File: config.mk
export PLATFORM = ihp-sg13g2
export DESIGN_NAME = glitch_sequencer
export DESIGN_NICKNAME = d
export VERILOG_FILES = /design/src/rtl/glitch_sequencer.sv
export SDC_FILE = /design/constraint.sdc
export NUM_CORES = 1
export LEC_CHECK = 0
export BUFFER_PORTS_ARGS = -buffer_cell sg13g2_buf_4
export CORE_MARGIN = 20
export CORE_UTILIZATION = 55
export CTS_BUF_LIST = sg13g2_buf_4 sg13g2_buf_8
export CTS_CLUSTER_SIZE = 8
export DETAILED_ROUTE_END_ITERATION = 16
export PLACE_DENSITY = 0.82
export SLEW_MARGIN = 5
export SYNTH_ARGS = -nofsm -noshare
export SYNTH_HDL_FRONTEND = slang
export SYNTH_SLANG_ARGS = --single-unit
File: constraint.sdc
create_clock -name clk -period 4 [get_ports clk]
set_input_delay 0.8 -clock clk [delete_from_list [all_inputs] [get_ports clk]]
set_output_delay 0.8 -clock clk [all_outputs]
set_load 0.005 [all_outputs]
File: src/rtl/glitch_sequencer.sv
// Glitch program sequencer: walks a ROM of 12-bit instructions, sending bytes,
// waiting delay-table counts and firing glitch pulses until a halt condition.
module glitch_sequencer #(
  parameter int unsigned PROG_LEN   = 14,
  parameter int unsigned NUM_DELAYS = 4
) (
  input  logic        clk,
  input  logic        rst_n,
  input  logic        start,
  input  logic        abort,
  output logic [7:0]  instr_pt,
  input  logic [11:0] instr,
  output logic [7:0]  delay_num,
  input  logic [31:0] delay_len,
  output logic [7:0]  tx_data,
  output logic        tx_valid,
  input  logic        tx_ready,
  output logic        glitch_out,
  output logic        busy,
  output logic        done,
  output logic        halted
);

  localparam logic [7:0] ProgLen   = 8'(PROG_LEN);
  localparam logic [7:0] NumDelays = 8'(NUM_DELAYS);

  localparam logic [1:0] OpTx     = 2'b00;
  localparam logic [1:0] OpGlitch = 2'b01;
  localparam logic [1:0] OpDelay  = 2'b10;

  typedef enum logic [2:0] {
    StIdle, StFetch, StTx, StDelayLoad, StDelay, StGlitch, StEnd
  } state_e;

  state_e      state_q, state_d;
  logic [7:0]  pc_q, pc_d;
  logic [7:0]  delay_num_q, delay_num_d;
  logic [7:0]  tx_data_q, tx_data_d;
  logic        tx_valid_q, tx_valid_d;
  logic        glitch_q, glitch_d;
  logic        halted_q, halted_d;
  logic [31:0] cnt_q, cnt_d;

  logic [1:0]  op;
  logic        ins_valid;
  logic [7:0]  ins_data;
  logic [31:0] dly_load;
  logic        unused_instr;

  assign op           = instr[11:10];
  assign ins_valid    = instr[9];
  assign ins_data     = instr[8:1];
  assign unused_instr = instr[0];

  // Out-of-table indices behave as a zero-length delay.
  assign dly_load = (delay_num_q >= NumDelays) ? 32'd0 : delay_len;

  always_ff @(posedge clk or negedge rst_n) begin
    if (!rst_n) begin
      state_q     <= StIdle;
      pc_q        <= 8'd0;
      delay_num_q <= 8'd0;
      tx_data_q   <= 8'd0;
      tx_valid_q  <= 1'b0;
      glitch_q    <= 1'b0;
      halted_q    <= 1'b0;
      cnt_q       <= 32'd0;
    end else begin
      state_q     <= state_d;
      pc_q        <= pc_d;
      delay_num_q <= delay_num_d;
      tx_data_q   <= tx_data_d;
      tx_valid_q  <= tx_valid_d;
      glitch_q    <= glitch_d;
      halted_q    <= halted_d;
      cnt_q       <= cnt_d;
    end
  end

  always_comb begin
    state_d     = state_q;
    pc_d        = pc_q;
    delay_num_d = delay_num_q;
    tx_data_d   = tx_data_q;
    tx_valid_d  = tx_valid_q;
    glitch_d    = glitch_q;
    halted_d    = halted_q;
    cnt_d       = cnt_q;
    if (abort) begin
      state_d    = StIdle;
      tx_valid_d = 1'b0;
      glitch_d   = 1'b0;
      cnt_d      = 32'd0;
    end else begin
      unique case (state_q)
        StIdle: begin
          if (start) begin
            pc_d     = 8'd0;
            halted_d = 1'b0;
            state_d  = StFetch;
          end
        end
        StFetch: begin
          // pc 255 is terminal so the counter can never wrap.
          if (pc_q >= ProgLen || pc_q == 8'hFF || !ins_valid) begin
            state_d = StEnd;
          end else if (op == OpTx) begin
            tx_data_d  = ins_data;
            tx_valid_d = 1'b1;
            state_d    = StTx;
          end else if (op == OpDelay) begin
            delay_num_d = ins_data;
            state_d     = StDelayLoad;
          end else if (op == OpGlitch) begin
            if (ins_data == 8'hFF) begin
              state_d = StEnd;
            end else if (ins_data == 8'h00) begin
              pc_d = pc_q + 8'd1;
            end else begin
              cnt_d    = {24'd0, ins_data};
              glitch_d = 1'b1;
              state_d  = StGlitch;
            end
          end else begin
            state_d = StEnd;
          end
        end
        StTx: begin
          if (tx_ready) begin
            tx_valid_d = 1'b0;
            pc_d       = pc_q + 8'd1;
            state_d    = StFetch;
          end
        end
        StDelayLoad: begin
          cnt_d = dly_load;
          if (dly_load == 32'd0) begin
            pc_d    = pc_q + 8'd1;
            state_d = StFetch;
          end else begin
            state_d = StDelay;
          end
        end
        StDelay, StGlitch: begin
          if (cnt_q <= 32'd1) begin
            cnt_d    = 32'd0;
            glitch_d = 1'b0;
            pc_d     = pc_q + 8'd1;
            state_d  = StFetch;
          end else begin
            cnt_d = cnt_q - 32'd1;
          end
        end
        StEnd: begin
          halted_d = 1'b1;
          state_d  = StIdle;
        end
        default: state_d = StIdle;
      endcase
    end
  end

  always_comb begin
    busy       = (state_q != StIdle);
    done       = (state_q == StEnd);
    instr_pt   = pc_q;
    delay_num  = delay_num_q;
    tx_data    = tx_data_q;
    tx_valid   = tx_valid_q;
    glitch_out = glitch_q;
    halted     = halted_q;
  end

endmodule

Word-level counts from Yosys, hierarchy flattened
Cells that the tools add are included.
{"block": "totals", "regBits": 62, "in_bits": 49, "out_inout_bits": 29, "elab_cells": 118}
{"block": "op_classes", "addsub": 2, "n_lt_le_gt_ge": 3, "n_eq_ne": 31, "muxes": 49, "n_bitwise": 3, "reduce_logical": 22}
{"cell": "$mux 32", "n": 9}
{"cell": "$pmux 32 s3", "n": 1}
{"cell": "$mux 8", "n": 10}
{"cell": "$pmux 8 s5", "n": 1}
{"cell": "$mux 3", "n": 11}
{"cell": "$le 32x1->1 const B", "n": 1}
{"cell": "$logic_not 32->1", "n": 1}
{"cell": "$sub 32x1->32 const B", "n": 1}
{"cell": "$ne 3x3->1 const B", "n": 10}
{"cell": "$ne 2x2->1 const B", "n": 10}
{"cell": "$eq 8x8->1 const B", "n": 2}
{"cell": "$pmux 3 s5", "n": 1}
{"cell": "$mux 1", "n": 13}
{"cell": "$reduce_and 12->1", "n": 1}
{"cell": "$reduce_and 4->1", "n": 3}
{"cell": "$eq 3x3->1 const B", "n": 3}
{"cell": "$reduce_bool 3->1", "n": 3}
{"cell": "$add 8x1->8 const B", "n": 1}
{"cell": "$ge 8x3->1 const B", "n": 1}
{"cell": "$ge 8x4->1 const B", "n": 1}
{"cell": "$logic_not 8->1", "n": 1}
{"cell": "$ne 8x8->1 const B", "n": 1}
{"cell": "$reduce_and 8->1", "n": 1}
{"cell": "$reduce_and 7->1", "n": 1}
{"cell": "other kinds (16)", "n": 22}

Depth between registers and ports, before layout
Gate-level depths: netlist of run 1.
{"block": "logic_depth", "ltp_word": 9, "depth_mapped": 10, "depth_no_buf": 6}

Least setup slack after synthesis of run 1
OpenSTA, ideal clock, no wires.
{"block": "synth_timing", "kind": "input to register", "from": "input abort", "to": "register pc_q[4], in the netlist instr_pt[4]", "setup_ns": 0.117, "arrival_ns": 1.815, "required_ns": 3.883, "setup_slack_ns": 2.068, "path_stages": 9, "path_cell_list": "buf_2 -> a21o_1 -> a221oi_1 -> nand4_1 -> a221oi_1 -> buf_4 -> and2_1 -> buf_2 -> a21o_1"}
{"block": "synth_via", "elab_chain_len": 2}
{"item": "from (decl)", "line": "10", "rtl": "input logic abort,"}
{"item": "$not 1->1 (no line)"}
{"item": "$reduce_and 12->1 (no line)"}
{"item": "to (signal assigned)", "line": "70", "rtl": "pc_q <= pc_d;"}
{"item": "to (decl)", "line": "36", "rtl": "logic [7:0] pc_q, pc_d;"}
Every way passes these cells.
A chain may end at the register's enable or synchronous reset.

Worst setup path in the final report of run 1
Same ends and word-level chain as after synthesis.

==> flow_metrics.tcl, run 1 <==
set metrics [dict create \
    finClkSkew_ns 0.004959 \
    yosysSeqAreaShare_pct 43.53 \
    failed_checks "fanout limit" \
    grt_pass1_vias 3837 \
    cap_violations 0 \
    drt_first_pass_iters 5 \
    yosys-top-cells-area "dfrbpq_1, o21ai_1, a22oi_1, mux2_1, nor3_1" \
    cts_setup_buffers 0 \
    h-tree-depth 4 \
    post_cts_resize_count 0 \
    yosysWarnings 1 \
    die_w_um 152.6 \
    route.metal4.wl_um 888 \
    yosysMostFrequentCell "dfrbpq_1" \
    coreArea_sq_um 12310 \
    finalHoldViolCount 0 \
    start_util_pct 56.68 \
    portBuffers 76 \
    vias 3846 \
    avgRoutedWirePerCell_um 27.93 \
    crit_fanout 8 \
    postSynthAreaPerCell_sq_um 15.01 \
    cts_root_buf "buf_4" \
    antenna_found_initial 0 \
    hpwl_mm 12.57 \
    cts_sinks 62 \
    ant_nets 0 \
    vias_per_cell 6.843 \
    dieHeight_um 152.6 \
    nFillCells 597 \
    grt_max_degree 17 \
    cts_buffers 17 \
    drtIter0Drc 303 \
    cts_hold_buf 0 \
    synth_top_area_share_pct 43.53 \
    route.layer.metal2.wl_mm 7.868 \
    fin_util_pct 68.44 \
    yosysTopAreaCell "dfrbpq_1" \
    metal3_usage_pct 14.47 \
    io_pins 78 \
    r2r_end "cnt_q[19]" \
    rrSetupSlack_ns 1.89 \
    synth_cell_types 32 \
    diodes 0 \
    design_area_sq_um 8426 \
    cp_data_arrival_time_ns 2.35 \
    clock_latency_ns 0.33 \
    nWellTaps 0 \
    outcome "complete, but fails checks" \
    placed_area_sq_um 8023 \
    grt_use_total_pct 9.267 \
    ff2ff_path_depth 10 \
    path_clk_slew_ns 0.03 \
    rsz0062_at_grt "false" \
    ys.flop_type "dfrbpq_1" \
    crit_chain "buf_4 -> buf_1 -> a21o_1 -> a221oi_1 -> nand4_1 -> a221oi_1 -> buf_1 -> and2_1 -> a21o_1" \
    cp_slowest_stage_delay_ns 0.32 \
    drc 0 \
    final-setup-viol-count 0 \
    slew_headroom_pct 81.18 \
    finalPower_uw 2571 \
    rows 29 \
    ys_top_cells_by_count "dfrbpq_1, o21ai_1, nand2_1, nor2_1, nor3_1" \
    critPathLaunch "abort" \
    fin_crit_sh_pct 53.46 \
    design.die.area_sq_um 23300 \
    vdd_ir_drop_max_uv 5936 \
    drive_gt1_share_pct 18.86 \
    crit_required_ns 4.22 \
    cp-endpoint "instr_pt[4]" \
    r2r-start "state_q[1]" \
    ff_latch_area_sq_um 3037 \
    drv_slew 0 \
    syn_inst 465 \
    synth_area_sq_um 6978 \
    critPathLaunchType "input pin" \
    metal4_usage_pct 0.4110 \
    grt_pass1_wl_mm 24.80 \
    clock_path_buffers 2 \
    overflow 0 \
    fin_crit_ns 2.139 \
    min_path_type "register to register" \
    worstSetupPathType "input pin to register" \
    worstMarginPinSlew_ns 0.4719 \
    p_per_area_nw_per_um2 305.1 \
    fmax_mhz 467.6 \
    fin_nets 611 \
    drv_fanout 1 \
    place.gp.congestion 0.5540 \
    busiest_layer "Metal2" \
    multi_input_comb_area_sq_um 3482 \
    metal2_usage_pct 23.31 \
    setup_tns_ns 0 \
    dr_wl_metal3_mm 6.942 \
    whs_ns 0.2958 \
    synth_fp_nets 514 \
    cp-end-kind "register" \
    wl_mm 15.70 \
    cts_tree "built" \
    ys_ff_latch 62 \
    areaGrowthSynthToFinish_pct 20.75 \
    p_leak_uw 0.3006 \
    crit_slowest_cell "a221oi_1" \
]
power by group:
group	internal (uW)	total, uW	switching (uW)
Sequential	1070	1170	96.4
Clock	302	480	177
Combinational	395	925	529
Total	1770	2570	803
through the flow:
step / setup slack (ns) / instances
finish: 1.861 / 562
global route: 1.753 / 562
CTS: 1.875 / 562
detailed placement: 1.525 / 543
global placement: 1.549 / 543
floorplan: 2.068 / 465
how the worst min path moves through the flow:
stage                      endpoint  depth (start not counted)  slack (ns)       from
after floorplan           cnt_q[31]                          2        0.28  cnt_q[31]
after global placement    cnt_q[30]                          2        0.29  cnt_q[30]
after detailed placement  cnt_q[30]                          2        0.29  cnt_q[30]
after CTS                 cnt_q[30]                          2        0.30  cnt_q[30]
after global routing      cnt_q[12]                          2        0.32  cnt_q[12]
final                     cnt_q[30]                          2        0.30  cnt_q[30]
flip-flops by register name, indices dropped and copies added (netlist names):
register / flops
tx_valid: 1
halted: 1
tx_data: 8
instr_pt: 8
state_q: 3
cnt_q: 32
glitch_out: 1
delay_num: 8
cells in the final DEF, fill, tap and decap left out, types with 16 or more instances in the layout:
cell type / instances
nand2_1: 37
buf_4: 77
inv_1: 29
dfrbpq_1: 62
nor3_1: 33
a21oi_1: 25
buf_8: 16
o21ai_1: 45
nand2b_1: 16
nor2_1: 37
buf_1: 35
mux2_1: 17
a22oi_1: 29
critical path, delay by kind of cell:
| kind | cells | cell delay [ns] |
|---|---|---|
| compound gates | 4 | 0.76 |
| buf+inv | 3 | 0.42 |
| simple gates | 2 | 0.38 |
cell type report:
cell class,instances,area share (%)
inverters,27,1.744
multi-input cells,343,41.32
clock buffers,17,4.651
repair buffers,111,16.11
flip-flops and latches,62,36.05
clock inverters,2,0.1292
layer usage:
| metal | vias to the layer above | share of wire, % |
|---|---|---|
| Metal4 | 0 | 5.7 |
| Metal2 | 1790 | 50 |
| Metal1 | 1913 | - |
| Metal5 | - | 0 |
| Metal3 | 143 | 44 |
cells by family (layout without fill, tap and decap cells):
group                     Yosys count  in the layout  share of synthesized area (%)
and+or+nand+nor                   211            211                          28.79
AOI/OAI and AO/OA                 114            114                          16.47
DFF                                62             62                          43.53
buffers and inverters              60            157                          6.579
muxes                              17             17                          4.421
xor gates and xnor gates            1              1                         0.2080
Power figures use the tool's default switching activity.
==> run 2, diff against run 1 <==
==> constraint.sdc (replaced) <==
create_clock -name clk -period 2.1 [get_ports clk]
set_input_delay 0.42 -clock clk [delete_from_list [all_inputs] [get_ports clk]]
set_output_delay 0.42 -clock clk [all_outputs]
set_load 0.005 [all_outputs]
==> run 2 against run 1 <==
Net effect: the run still ends with fanout limit unresolved; cell count grew 1.1%; register-to-register slack lost 1.6 ns; sequential cell count is the same; routed wire length grew 3.8%; count of clock-buffer cells in the layout is the same; final area grew 0.54%; sequential power grew 91%; core utilization grew 0.37 points; via count grew 1.5%; critical path depth is the same; critical path type is now register to register; largest power group unchanged.
==> flow_metrics.tcl, run 2 (synthesized netlist as in run 1, its figures left out) <==
set metrics [dict create \
    critPathLaunchType "register" \
    ff2ff_path_depth 9 \
    failed_checks "fanout limit" \
    final_common_cell "buf_4" \
    rrSetupSlack_ns 0.32 \
    dieHeight_um 152.6 \
    rsz0062_at_grt "false" \
    place.gp.congestion 0.5593 \
    die_w_um 152.6 \
    rows 29 \
    crit_required_ns 2.30 \
    vias 3902 \
    diodes 0 \
    ant_nets 0 \
    grt_use_total_pct 9.666 \
    io_pins 78 \
    grt_pass1_wl_mm 25.93 \
    cp_data_arrival_time_ns 1.97 \
    finClkSkew_ns 0.004101 \
    r2r-start "state_q[2]" \
    drv_fanout 1 \
    fin_util_pct 68.80 \
    path_clk_slew_ns 0.03 \
    p_per_area_nw_per_um2 583.0 \
    dp.cells 549 \
    fin_nets 617 \
    drv_slew 0 \
    clock_path_buffers 2 \
    largest_register_ffs 32 \
    drtIter0Drc 280 \
    hpwl_mm 13.04 \
    final-setup-viol-count 0 \
    metal4_usage_pct 0.3327 \
    cap_violations 0 \
    coreArea_sq_um 12310 \
    finalHoldViolCount 0 \
    worstSetupPathType "register to register" \
    portBuffers 76 \
    fin_cells 568 \
    fin_crit_sh_pct 84.60 \
    vdd_ir_drop_max_uv 13690 \
    cts_root_buf "buf_4" \
    cp-end-kind "register" \
    drc 0 \
    nWellTaps 0 \
    antenna_found_initial 0 \
    fmax_mhz 562.9 \
    cts_sinks 62 \
    start_util_pct 56.68 \
    wl_mm 16.29 \
    h-tree-depth 4 \
    outcome "complete, but fails checks" \
    top_register "cnt_q" \
    drt_first_pass_iters 5 \
    setup_tns_ns 0 \
    design.die.area_sq_um 23300 \
    slew_headroom_pct 82.21 \
    fin_crit_ns 1.777 \
    clock_latency_ns 0.33 \
    worstMarginPinSlew_ns 0.4460 \
    grt_max_degree 17 \
    metal3_usage_pct 14.78 \
    metal2_usage_pct 24.81 \
    cts_setup_buffers 0 \
    r2r_end "cnt_q[13]" \
    cts_tree "built" \
    grt_pass1_vias 3949 \
    final_cell_mix "buf_4, dfrbpq_1, o21ai_1" \
    areaGrowthSynthToFinish_pct 21.40 \
    cts_hold_buf 0 \
    cts_buffers 17 \
    avgRoutedWirePerCell_um 28.69 \
    vias_per_cell 6.870 \
    post_cts_resize_count 0 \
    drive_gt1_share_pct 18.84 \
    p_leak_uw 0.2970 \
    busiest_layer "Metal2" \
    finalPower_uw 4939 \
    overflow 0 \
    crit_fanout 8 \
    min_path_type "input pin to asynchronous set/reset pin" \
]
[run 2: worst max-delay path by stage]
| stage | startpoint | end | slack [ns] | depth (start not counted) |
|---|---|---|---|---|
| 5_1_grt | state_q[2] | cnt_q[13] | 0.18 | 9 |
| 3_5_place_dp | instr[4] | cnt_q[13] | 0.24 | 9 |
| 4_1_cts | state_q[2] | cnt_q[13] | 0.35 | 9 |
| 3_3_place_gp | instr[4] | cnt_q[13] | 0.30 | 9 |
| 2_1_floorplan | abort | instr_pt[4] | 0.55 | 9 |
| 6_report | state_q[2] | cnt_q[13] | 0.32 | 9 |
[run 2: per-stage QoR]
stage               worst slack [ns]  instance area [sq um]  hold slack [ns]
floorplan                     0.5480                   6978           0.2760
global placement              0.2972                   8069           0.2894
detailed placement            0.2385                   8069           0.2901
CTS                           0.3464                   8471           0.2826
global route                  0.1811                   8471           0.2738
finish                        0.3235                   8471           0.2892
[run 2: area by class of cell]
cell class,count,area (sq um)
clock buffers,17,391.9
clock inverters,2,10.89
fillers,600,3841
inverters,27,147.0
multi-input cells,343,3482
flip-flops and latches,62,3037
repair buffers,117,1403
[run 2: critical path, cell delays in order (launching register included)]
cell and delay (ns):
dfrbpq_1 0.26, buf_1 0.19, nand2_1 0.13, nand2b_1 0.16
nand2b_1 0.11, a21oi_1 0.29, buf_2 0.23, buf_1 0.13
a21oi_1 0.05, o21ai_1 0.11
[run 2: where the power goes]
| group | switching, uW | internal [uW] |
|---|---|---|
| registers | 192 | 2040 |
| logic | 1020 | 772 |
| clock network | 339 | 576 |
| total | 1550 | 3390 |
[run 2: layer usage]
metal	part of all wire (%)	wire length, um
Metal5	0.15	25
Metal4	4.7	766
Metal3	44	7240
Metal2	51	8261
==> run 3, diff against run 2 <==
==> constraint.sdc (replaced) <==
create_clock -name clk -period 1.7 [get_ports clk]
set_input_delay 0.34 -clock clk [delete_from_list [all_inputs] [get_ports clk]]
set_output_delay 0.34 -clock clk [all_outputs]
set_load 0.005 [all_outputs]
==> run 3 against run 2 <==
Net effect: the run still ends with fanout limit unresolved; first-iteration DRC count rose by 21%; largest cell class unchanged; fmax rose by 15%; sequential power rose by 23%; final area rose by 1.6%; non-clock buffer count rose by 13; sequential cell count did not move.
==> flow_metrics.tcl, run 3 (synthesized netlist as in run 1, its figures left out) <==
set metrics [dict create \
    drv_fanout 1 \
    antenna_found_initial 0 \
    vias_per_cell 6.749 \
    finClkSkew_ns 0.007235 \
    clock_path_buffers 2 \
    cp-end-kind "register" \
    cts_buffers 17 \
    crit_required_ns 1.89 \
    final_cell_mix "buf_4, dfrbpq_1, buf_1" \
    hp-start "delay_len[31]" \
    crit_fanout 8 \
    cp_data_arrival_time_ns 1.74 \
    cts_hold_buf 0 \
    hpwl_mm 13.12 \
    fin_nets 630 \
    clock_latency_ns 0.33 \
    drtIter0Drc 340 \
    r2r_end "cnt_q[25]" \
    critPathLaunchType "register" \
    h-tree-depth 4 \
    p_per_area_nw_per_um2 717.0 \
    grt_max_degree 17 \
    dp.cells 562 \
    crit_slowest_cell "nor2_1" \
    swShare_pct 31.33 \
    vdd_ir_drop_max_uv 12960 \
    wl_mm 16.31 \
    areaGrowthSynthToFinish_pct 23.37 \
    crit_chain "buf_1 -> nand2b_1 -> or2_1 -> nor2_1 -> buf_1 -> a21oi_1 -> o21ai_1" \
    final_common_cell "buf_4" \
    die_w_um 152.6 \
    drv_slew 0 \
    start_util_pct 56.68 \
    p_leak_uw 0.2930 \
    share_comb_of_total_power_pct 37.1 \
    pre_cts_ws_ns 0.07309 \
    ant_nets 0 \
    r2r-start "state_q[1]" \
    worstMarginPinSlew_ns 0.3150 \
    min_to "cnt_q[31]" \
    rrSetupSlack_ns 0.15 \
    path_delay_family "simple AND/OR/NAND/NOR gates" \
    cts_sinks 62 \
    failed_checks "fanout limit" \
    portBuffers 76 \
    vias 3921 \
    finalWorstSetupSlack_ns 0.1495 \
    design.die.area_sq_um 23300 \
    finalPower_uw 6173 \
    nWellTaps 0 \
    pwr-share-seq_pct 44.5 \
    drc 0 \
    dieHeight_um 152.6 \
    cts_tree "built" \
    top_register "cnt_q" \
    ff2ff_path_depth 7 \
    p_switching_uw 1934 \
    grt_use_total_pct 9.518 \
    min_path_type "input pin to register" \
    whs_ns 0.2047 \
    fin_cells 581 \
    overflow 0 \
    io_pins 78 \
    place.gp.congestion 0.5558 \
    hold_path_depth 3 \
    rows 29 \
    finalHoldViolCount 0 \
    crit_top_cell "buf_1" \
    avgRoutedWirePerCell_um 28.07 \
    fmax_mhz 645.0 \
    final-setup-viol-count 0 \
    crit_cells 7 \
    path_clk_slew_ns 0.03 \
    worstSetupPathType "register to register" \
    intPower_uw 4238 \
    fin_crit_ns 1.551 \
    cts_root_buf "buf_4" \
    fin_crit_sh_pct 91.21 \
    cp_slowest_stage_delay_ns 0.26 \
    rsz0062_at_grt "false" \
    outcome "complete, but fails checks" \
    drt_first_pass_iters 5 \
    worst-path-buf-inv 2 \
    slew_headroom_pct 87.44 \
    nFillCells 573 \
    grt_pass1_wl_mm 25.55 \
    coreArea_sq_um 12310 \
    grt_pass1_vias 3909 \
    power_frac_clock_pct 18.3 \
    largest_register_ffs 32 \
    drive_gt1_share_pct 19.97 \
    cap_violations 0 \
    diodes 0 \
    setup_tns_ns 0 \
]
[run 3: cell types whose count changed in the layout (fill, tap and decap cells not counted)]
cell / change
buf_1: +8
buf_2: +5
nand2b_1: -1
nand2b_2: +1
nor3_1: -1
nor3_2: +1
nor4_1: -2
nor4_2: +2
[run 3: what timing repair did]
item / CTS / global route
endpoints found under the hold margin: 0 / 0
resized for setup: 0 / 4
setup endpoints to repair: 0 / 7
setup buffers: 0 / 0
[run 3: metrics by stage]
stage | cell area (sq um) | util, %
final | 8609 | 69.92
after global routing | 8609 | 69.92
after CTS | 8575 | 69.64
after detailed placement | 8172 | 66.37
after global placement | 8172 | 66.37
after floorplan | 6978 | -
[run 3: how the worst max path moves through the flow]
stage          startpoint  slack (ns)     endpoint
5_1_grt        state_q[2]        0.02  instr_pt[4]
6_report       state_q[1]        0.15    cnt_q[25]
3_3_place_gp     tx_ready        0.10  instr_pt[5]
4_1_cts         cnt_q[20]        0.10  instr_pt[4]
3_5_place_dp     instr[4]        0.07  instr_pt[4]
2_1_floorplan       abort        0.23  instr_pt[4]
[run 3: routing by layer]
layer   wire length [um]  vias up  global-route usage (%)
Metal1                 -     1946                       -
Metal5                30        -                       0
Metal4               924        6                  0.1761
Metal3              7139      208                   14.73
Metal2              8216     1761                   24.36
[run 3: cell type report]
class	count	area, sq um	share of cell area [%]
clock buffer	17	391.9	4.552
clock inverter	2	10.89	0.1264
inverter	27	147.0	1.707
multi-input combinational	343	3516	40.84
sequential	62	3037	35.28
timing repair buffer	130	1506	17.49
[run 3: power groups by stage]
stage	Combinational (uW)	Sequential [uW]	Clock, uW
after floorplan	1510	2690	0
after global placement	2170	2740	0
after detailed placement	2230	2760	0
after CTS	2240	2750	1150
after global routing	2500	2790	1200
final	2290	2750	1130
[run 3: tightest hold or removal path: stages]
cell and delay (ns):
buf_4 0.06, nand2_1 0.05, nand2_1 0.05
